--- src/rtl/dc_ex_bundle_reg.sv ---
// Decode-to-execute pipeline register for the four-slot VLIW bundle
// (slot 0=ixu1, 1=ixu2, 2=lsu, 3=bru). Resolves memory freeze, branch
// flush and load-use bubbles, keeps bubble/flush counters and watches
// for a memory freeze that never ends.
//
// Hold handshake: dc_hold=1 means decode must present the same bundle
// again next cycle; dc_hold=0 means the bundle on dc_* is consumed (or
// deliberately dropped on a flush) at this rising edge.
module dc_ex_bundle_reg #(
    parameter int CTRL_W     = 32,
    parameter int CNT_W      = 16,
    parameter int FREEZE_MAX = 255
) (
    input  logic                  clk,
    input  logic                  rst_n,
    input  logic [3:0]            dc_valid,
    input  logic [19:0]           dc_rd,
    input  logic [19:0]           dc_rs1,
    input  logic [19:0]           dc_rs2,
    input  logic [4*CTRL_W-1:0]   dc_ctrl,
    input  logic                  dc_lsu_is_load,
    input  logic                  hazard_stall,
    input  logic                  mem_stall,
    input  logic                  flush,
    output logic [3:0]            ex_valid,
    output logic [19:0]           ex_rd,
    output logic [19:0]           ex_rs1,
    output logic [19:0]           ex_rs2,
    output logic [4*CTRL_W-1:0]   ex_ctrl,
    output logic [4:0]            lsu_ex_rd,
    output logic                  lsu_ex_is_load,
    output logic                  dc_hold,
    output logic [CNT_W-1:0]      bubble_cnt,
    output logic [CNT_W-1:0]      flush_cnt,
    output logic                  freeze_timeout
);

    localparam int FW = (FREEZE_MAX < 1) ? 1 : $clog2(FREEZE_MAX + 1);
    localparam logic [FW-1:0]    FRZ_MAX = FW'(FREEZE_MAX);
    localparam logic [CNT_W-1:0] CNT_MAX = '1;

    typedef enum logic {
        WD_RUN    = 1'b0,
        WD_FREEZE = 1'b1
    } wd_state_t;

    wd_state_t      wd_state_q, wd_state_d;
    logic [FW-1:0]  frz_cnt_q;

    // Priority decode: freeze beats flush beats load-use bubble.
    logic do_freeze, do_flush, do_bubble, do_capture;
    assign do_freeze  = mem_stall;
    assign do_flush   = ~mem_stall & flush;
    assign do_bubble  = ~mem_stall & ~flush & hazard_stall;
    assign do_capture = ~mem_stall & ~flush & ~hazard_stall;

    // Only combinational in-to-out path; forced low while reset is asserted.
    assign dc_hold   = rst_n & (mem_stall | (hazard_stall & ~flush));

    // LSU slot destination fed back to hazard detection straight from the register.
    assign lsu_ex_rd = ex_rd[14:10];

    // EX-stage bundle registers: hold on freeze, zero on flush/bubble, else capture.
    always_ff @(posedge clk or negedge rst_n) begin
        if (!rst_n) begin
            ex_valid       <= '0;
            ex_rd          <= '0;
            ex_rs1         <= '0;
            ex_rs2         <= '0;
            ex_ctrl        <= '0;
            lsu_ex_is_load <= 1'b0;
        end else if (do_flush || do_bubble) begin
            // ex_ctrl keeps its stale value; it is meaningless with ex_valid=0.
            ex_valid       <= '0;
            ex_rd          <= '0;
            ex_rs1         <= '0;
            ex_rs2         <= '0;
            lsu_ex_is_load <= 1'b0;
        end else if (do_capture) begin
            ex_valid       <= dc_valid;
            ex_rd          <= dc_rd;
            ex_rs1         <= dc_rs1;
            ex_rs2         <= dc_rs2;
            ex_ctrl        <= dc_ctrl;
            lsu_ex_is_load <= dc_lsu_is_load & dc_valid[2];
        end
    end

    // Saturating bubble and flush performance counters.
    always_ff @(posedge clk or negedge rst_n) begin
        if (!rst_n) begin
            bubble_cnt <= '0;
            flush_cnt  <= '0;
        end else begin
            if (do_bubble && bubble_cnt != CNT_MAX) bubble_cnt <= bubble_cnt + 1'b1;
            if (do_flush && flush_cnt != CNT_MAX)   flush_cnt  <= flush_cnt + 1'b1;
        end
    end

    // Watchdog state register.
    always_ff @(posedge clk or negedge rst_n) begin
        if (!rst_n) wd_state_q <= WD_RUN;
        else        wd_state_q <= wd_state_d;
    end

    // Watchdog next state: frozen exactly while the memory reports busy.
    always_comb begin
        wd_state_d = wd_state_q;
        case (wd_state_q)
            WD_RUN:    if (do_freeze)  wd_state_d = WD_FREEZE;
            WD_FREEZE: if (!do_freeze) wd_state_d = WD_RUN;
            default:   wd_state_d = WD_RUN;
        endcase
    end

    // Freeze length counter (stall cycles already seen) and sticky timeout flag.
    always_ff @(posedge clk or negedge rst_n) begin
        if (!rst_n) begin
            frz_cnt_q      <= '0;
            freeze_timeout <= 1'b0;
        end else if (wd_state_d == WD_FREEZE) begin
            if (frz_cnt_q != FRZ_MAX) frz_cnt_q <= frz_cnt_q + 1'b1;
            if (frz_cnt_q == FRZ_MAX) freeze_timeout <= 1'b1;
        end else begin
            frz_cnt_q <= '0;
        end
    end

endmodule

--- config.mk ---
export PLATFORM = ihp-sg13g2
export DESIGN_NAME = dc_ex_bundle_reg
export DESIGN_NICKNAME = d
export VERILOG_FILES = /design/src/rtl/dc_ex_bundle_reg.sv
export SDC_FILE = /design/constraint.sdc
export NUM_CORES = 1
export LEC_CHECK = 0
export ABC_AREA = 1
export ABC_CLOCK_PERIOD_IN_PS = 1660
export BUFFER_PORTS_ARGS = -buffer_cell sg13g2_buf_4
export CAP_MARGIN = 40
export CORE_UTILIZATION = 44
export DETAILED_ROUTE_END_ITERATION = 12
export GPL_TIMING_DRIVEN = 0
export MAX_ROUTING_LAYER = Metal4
export PLACE_DENSITY_LB_ADDON = 0.2
export SYNTH_ARGS = -nofsm -noshare
export SYNTH_HDL_FRONTEND = slang
export SYNTH_SLANG_ARGS = --single-unit
--- constraint.sdc ---
create_clock -name clk -period 1.66 [get_ports clk]
set_input_delay 0.083 -clock clk [delete_from_list [all_inputs] [get_ports clk]]
set_output_delay 0.083 -clock clk [all_outputs]
set_load 0.005 [all_outputs]
==> metrics.cfg, run 1 <==
[finish]
fin_nets = 1792
final_area_mm2 = 0.0298
mostFrequentLayoutCells = buf_4, dfrbpq_1, dlygate4sd3_1, buf_1, mux2_1
drive_gt1_share_pct = 34.4
diodes = 0
final_common_cell = buf_4
syn_to_final_growth_pct = 70.7
stdcell_count = 1595
utilization_pct = 76.2

[timing]
clock_skew_ns = 0.00854
drv_fanout = 0
slew_headroom_pct = 88.2
final_max_slew_viol_count = 0
hold_violations = 0
setup_viol = 0
final.min_clock_period_ns = 1.63
rsz0062_at_grt = yes
finalCritPeriodShare_pct = 98.3
worstMarginPinSlew_ns = 0.295
max_freq_mhz = 613
whs_ns = 0.113

[worst_setup_path]
startpoint = flush_cnt[1]
crit_required_ns = 1.83
r2r_setup_slack_ns = 0.03
cp_max_fo = 5
critPathKind = reg2reg
reg2reg_from = flush_cnt[1]
endpoint = flush_cnt[1]
arrival_ns = 1.80
rr_worst_depth = 14
worstSetupEndpointType = flop
crit_path_start_kind = flop
timing.rr.end = flush_cnt[1]

[route]
vias = 8943
first_pass_iters = 5
wirelength_um = 54900
routed-wl-metal4_um = 1670
wl_metal2_um = 29500
wl_metal3_um = 23800
wire_per_inst_um = 34.4
drc = 0
ant_nets = 0
drt_iter0_drc = 630
detail_route.vias_per_cell = 5.61

[grt]
grt_pass1_wl_um = 78900
grt_max_degree = 9
grt_pass1_vias = 9482
antenna_found_initial = 0
gr-usage-all-layers_pct = 17.8
grt-ovfl-total = 0

[min_path]
hp-class = in2reg

[floorplan]
start_util_pct = 44.6
core_area_mm2 = 0.0391
dieArea_mm2 = 0.0548
taps = 0
io_pins = 430
dieHeight_um = 234
dieWidth_um = 234
rows = 52

[clocking]
clk_latency_ns = 0.30
cts_buffer_depth = 3
cts_max_level = 3
root_buffer = buf_8
cts.sinks = 234
cts_buffers = 39
cts.clk_slew.worst_paths_ns = 0.03
cts_tree = done

[synthesis]
synthesis.area_mm2 = 0.0174
syn_inst = 803
synth-seq-cells = 234
ys_seq_area_share_pct = 65.8
yosys_warnings = 1
ys_types = 23
synth_nets = 1001
synth.avg_cell_area_um2 = 21.7

[pwr]
ir_worst_vdd_uv = 13800
power.density_mw_per_mm2 = 550
p_leak_uw = 0.945

[run_status]
status = completed

[place]
dpl_cell_area_mm2 = 0.0242
place_congestion = 0.774
port_buffers = 429
place_inst = 1308
hpwl_um = 36800

[job]
maxCapViolations = 0

==> worst max-delay path, cell delays in order, from the launching register on <==
cell	delay [ns]
dfrbpq_2	0.20
nand2_2	0.06
nor3_2	0.09
nand4_1	0.17
nor3_2	0.12
nand4_1	0.16
nor3_2	0.11
buf_1	0.09
nand3_1	0.07
buf_4	0.10
buf_16	0.08
nand2_2	0.05
buf_2	0.10
nand2_2	0.04
nand2_1	0.05
==> cells by family after synthesis <==
family / after synthesis / synth area share, %
multiplexers: 128 / 13.3
buffers and inverters: 127 / 4.86
XOR/XNOR: 17 / 1.42
flip-flops: 234 / 65.8
AO/OA/AOI/OAI: 85 / 4.45
AND/OR/NAND/NOR: 212 / 10.2
==> synth_stat cells (all sizes together) <==
library cell,count,area share [%]
nor3,6,0.44
xnor2,9,0.75
nand2,140,6.3
nand3b,2,0.15
nor2b,11,0.68
inv,85,2.7
o21ai,75,3.9
nand2b,1,0.052
a21o,1,0.073
a21oi,9,0.47
buf,42,2.2
nand3,32,1.7
xor2,8,0.67
dfrbpq,234,66
nor2,16,0.67
nand4,4,0.25
mux2,128,13
==> where the power goes <==
| group | switching, uW | internal, uW | total, uW |
|---|---|---|---|
| Clock | 1730 | 3280 | 5010 |
| Sequential | 335 | 8550 | 8880 |
| Combinational | 859 | 1600 | 2460 |
==> sequential cells by signal, summed over array words and instances (netlist names), 4 cells and up <==
signal and flops:
ex_rd 20, ex_rs2 20, bubble_cnt 16, ex_ctrl 128, flush_cnt 16, ex_rs1 20
frz_cnt_q 8, ex_valid 4
==> routing by layer <==
metal	GRT usage (%)	share of wire, %	vias up
Metal5	-	0	-
Metal4	0.596	3.0	0
Metal3	19.6	43	227
Metal2	32.6	54	4307
Metal1	-	-	4409
==> area by class of cell <==
cell class	instances	area, um2
sequential	234	11500
timing repair buffer	751	10500
fill	1380	9310
multi-input combinational	442	5190
clock buffer	42	1710
inverter	85	466
buffer	41	399
==> timing repair <==
action / 4_1_cts / 5_1_grt
setup endpoints to repair: 31 / 112
hold buffers: 195 / 0
setup buffers: 29 / 28
resized for setup: 25 / 33
endpoints found under the hold margin: 194 / 0
pin swaps: 9 / 8
cloned: 0 / 0
==> through the flow <==
step	power, uW	setup WS (ns)	TNS [ns]
after floorplan	9400	0.0483	0
after global placement	10900	-0.277	-39.25
after detailed placement	10900	-0.615	-35.38
after CTS	16200	-0.00157	-0.00157
after global routing	16800	-0.0959	-1.72
final	16400	0.0284	0
==> worst min path at each step <==
stage | from | slack [ns] | end | cells after the start
5_1_grt | mem_stall | 0.1 | frz_cnt_q[0] | 4
4_1_cts | mem_stall | 0.07 | frz_cnt_q[0] | 4
3_5_place_dp | dc_rs1[14] | 0.26 | ex_rs1[14] | 3
6_report | mem_stall | 0.11 | frz_cnt_q[0] | 4
3_3_place_gp | dc_rs2[13] | 0.26 | ex_rs2[13] | 3
2_1_floorplan | rst_n | 0.18 | bubble_cnt[0] | 0
(Power assumes the default switching activity.)
==> run 2, diff against run 1 <==
- CORE_UTILIZATION: 44 -> 45
- CTS_BUF_LIST: not set -> sg13g2_buf_4
==> metrics.cfg, run 2 (synthesis gave the netlist of run 1 again) <==
[run_status]
status = completed

[finish]
stdcell_count = 1634
final_area_mm2 = 0.0288
regMostFlops = ex_ctrl
final_common_cell = buf_4
nFillCells = 1389
mostFrequentLayoutCells = buf_4, dfrbpq_1, dlygate4sd3_1, buf_1, mux2_1
diodes = 0
fin_nets = 1802
syn_to_final_growth_pct = 65.5
largest_reg_flops = 128
drive_gt1_share_pct = 33.0

[timing]
setup_viol = 0
final.min_clock_period_ns = 1.59
worstMarginPinSlew_ns = 0.272
final_max_slew_viol_count = 0
max_freq_mhz = 628
slew_headroom_pct = 89.1
clock_skew_ns = 0.0109
hold_violations = 0
finalCritPeriodShare_pct = 95.9
drv_fanout = 0

[worst_setup_path]
worstSetupEndpointType = flop
r2r_setup_slack_ns = 0.07
path_common_cell = nor3_2
arrival_ns = 1.85
timing.rr.end = flush_cnt[10]
critPathSlowestCell = dfrbpq_2
crit_required_ns = 1.92
crit_chain = inv_4 -> nor3_2 -> nand4_1 -> nor3_2 -> nand4_1 -> nor3_2 -> nand3_1 -> buf_4 -> buf_16 -> nand2_2 -> buf_8 -> nand2_2 -> nand2_1
cp_max_fo = 8
critPathKind = reg2reg
reg2reg_from = flush_cnt[3]
rr_worst_depth = 13
crit_path_start_kind = flop
critPathMaxStageDelay_ns = 0.22

[floorplan]
dieHeight_um = 232
dieWidth_um = 232
start_util_pct = 46.0
dieArea_mm2 = 0.0537
taps = 0
rows = 51
core_area_mm2 = 0.0378
io_pins = 430

[route]
drc = 0
wirelength_um = 52500
ant_nets = 0
detail_route.vias_per_cell = 5.48
first_pass_iters = 4
vias = 8961
wire_per_inst_um = 32.1
drt_iter0_drc = 603

[place]
port_buffers = 429
dpl_cell_area_mm2 = 0.0242
place_inst = 1309
place_congestion = 0.776
hpwl_um = 36500

[grt]
grt-ovfl-total = 0
grt_max_degree = 9
gr-usage-all-layers_pct = 17.4
antenna_found_initial = 0
grt_pass1_wl_um = 76600
grt_pass1_vias = 9474

[job]
maxCapViolations = 0

[min_path]
holdPathStages = 5
hp-class = in2reg
min_from = mem_stall
whs_endpoint = frz_cnt_q[6]

[pwr]
ir_worst_vdd_uv = 13000
power.density_mw_per_mm2 = 487
p_leak_uw = 0.886

[clocking]
clk_latency_ns = 0.38
cts_tree = done
cts_buffer_depth = 3
cts.clk_slew.worst_paths_ns = 0.05
cts_max_level = 3
cts_buffers = 50
cts.sinks = 234
root_buffer = buf_4

==> run 2: cell count changes in the layout (fill, tap and decap cells not counted), moves of 6 or more <==
cell     change
inv_1       +21
nand2_1     +15
buf_2        -8
buf_4       +58
buf_8        -9
nand2_2     -15
buf_1        +6
buf_16      -36
==> run 2: worst max path at each step <==
stage	cells past startpoint	to	slack, ns	from
2_1_floorplan	16	bubble_cnt[9]	0.05	bubble_cnt[0]
3_3_place_gp	4	dc_hold	-0.26	rst_n
3_5_place_dp	14	flush_cnt[14]	-0.54	flush_cnt[0]
4_1_cts	16	bubble_cnt[7]	0.003	bubble_cnt[1]
5_1_grt	13	flush_cnt[10]	-0.03	flush_cnt[3]
6_report	13	flush_cnt[10]	0.07	flush_cnt[3]
==> run 2: repair_timing <==
action                                  in CTS  in global routing
resized for setup                           20                  8
hold endpoints to repair                   195                  2
endpoints found under the setup margin      30                 27
setup buffers                               32                 20
hold buffers                               196                  2
pin swaps                                    5                  7
==> run 2: critical path, delay by kind of cell (launching register included) <==
family                 cells  cell delay (ns)
flip-flops                 1             0.22
AND/OR/NAND/NOR            9             0.91
buffers and inverters      4             0.31
==> run 2: final cells by class <==
class	instances	area [um2]	share of cell area, %
Buffer	40	354	1.23
Timing Repair Buffer	751	10500	36.2
Inverter	85	472	1.64
Multi-Input combinational cell	442	5120	17.8
Sequential cell	234	11500	39.8
Clock buffer	57	827	2.87
Clock inverter	25	142	0.491
==> run 2: per-layer routing <==
| layer | share of wire [%] | global-route usage (%) | wire [um] | vias to the layer above |
|---|---|---|---|---|
| Metal5 | 0 | - | 0 | - |
| Metal4 | 2.8 | 0.340 | 1500 | 0 |
| Metal3 | 41 | 18.4 | 21700 | 197 |
| Metal2 | 56 | 33.0 | 29300 | 4304 |
| Metal1 | - | - | - | 4460 |
==> run 2: stage by stage <==
step                      utilization (%)  total power (uW)  TNS, ns  hold WS [ns]  worst slack [ns]
after CTS                            75.7             13900        0       0.00573           0.00289
after detailed placement             64.0             10900   -23.31         0.260            -0.540
after global placement               62.5             10800   -32.38         0.257            -0.258
after floorplan                         -              9400        0         0.180            0.0483
final                                76.2             14100        0        0.0627            0.0681
after global routing                 76.2             14500   -0.514        0.0389           -0.0328
==> run 2: power by group <==
| group | switching [uW] | internal, uW | total, uW |
|---|---|---|---|
| combinational | 859 | 1620 | 2470 |
| sequential | 325 | 8510 | 8830 |
| clock | 1440 | 1310 | 2740 |
| total | 2620 | 11400 | 14100 |
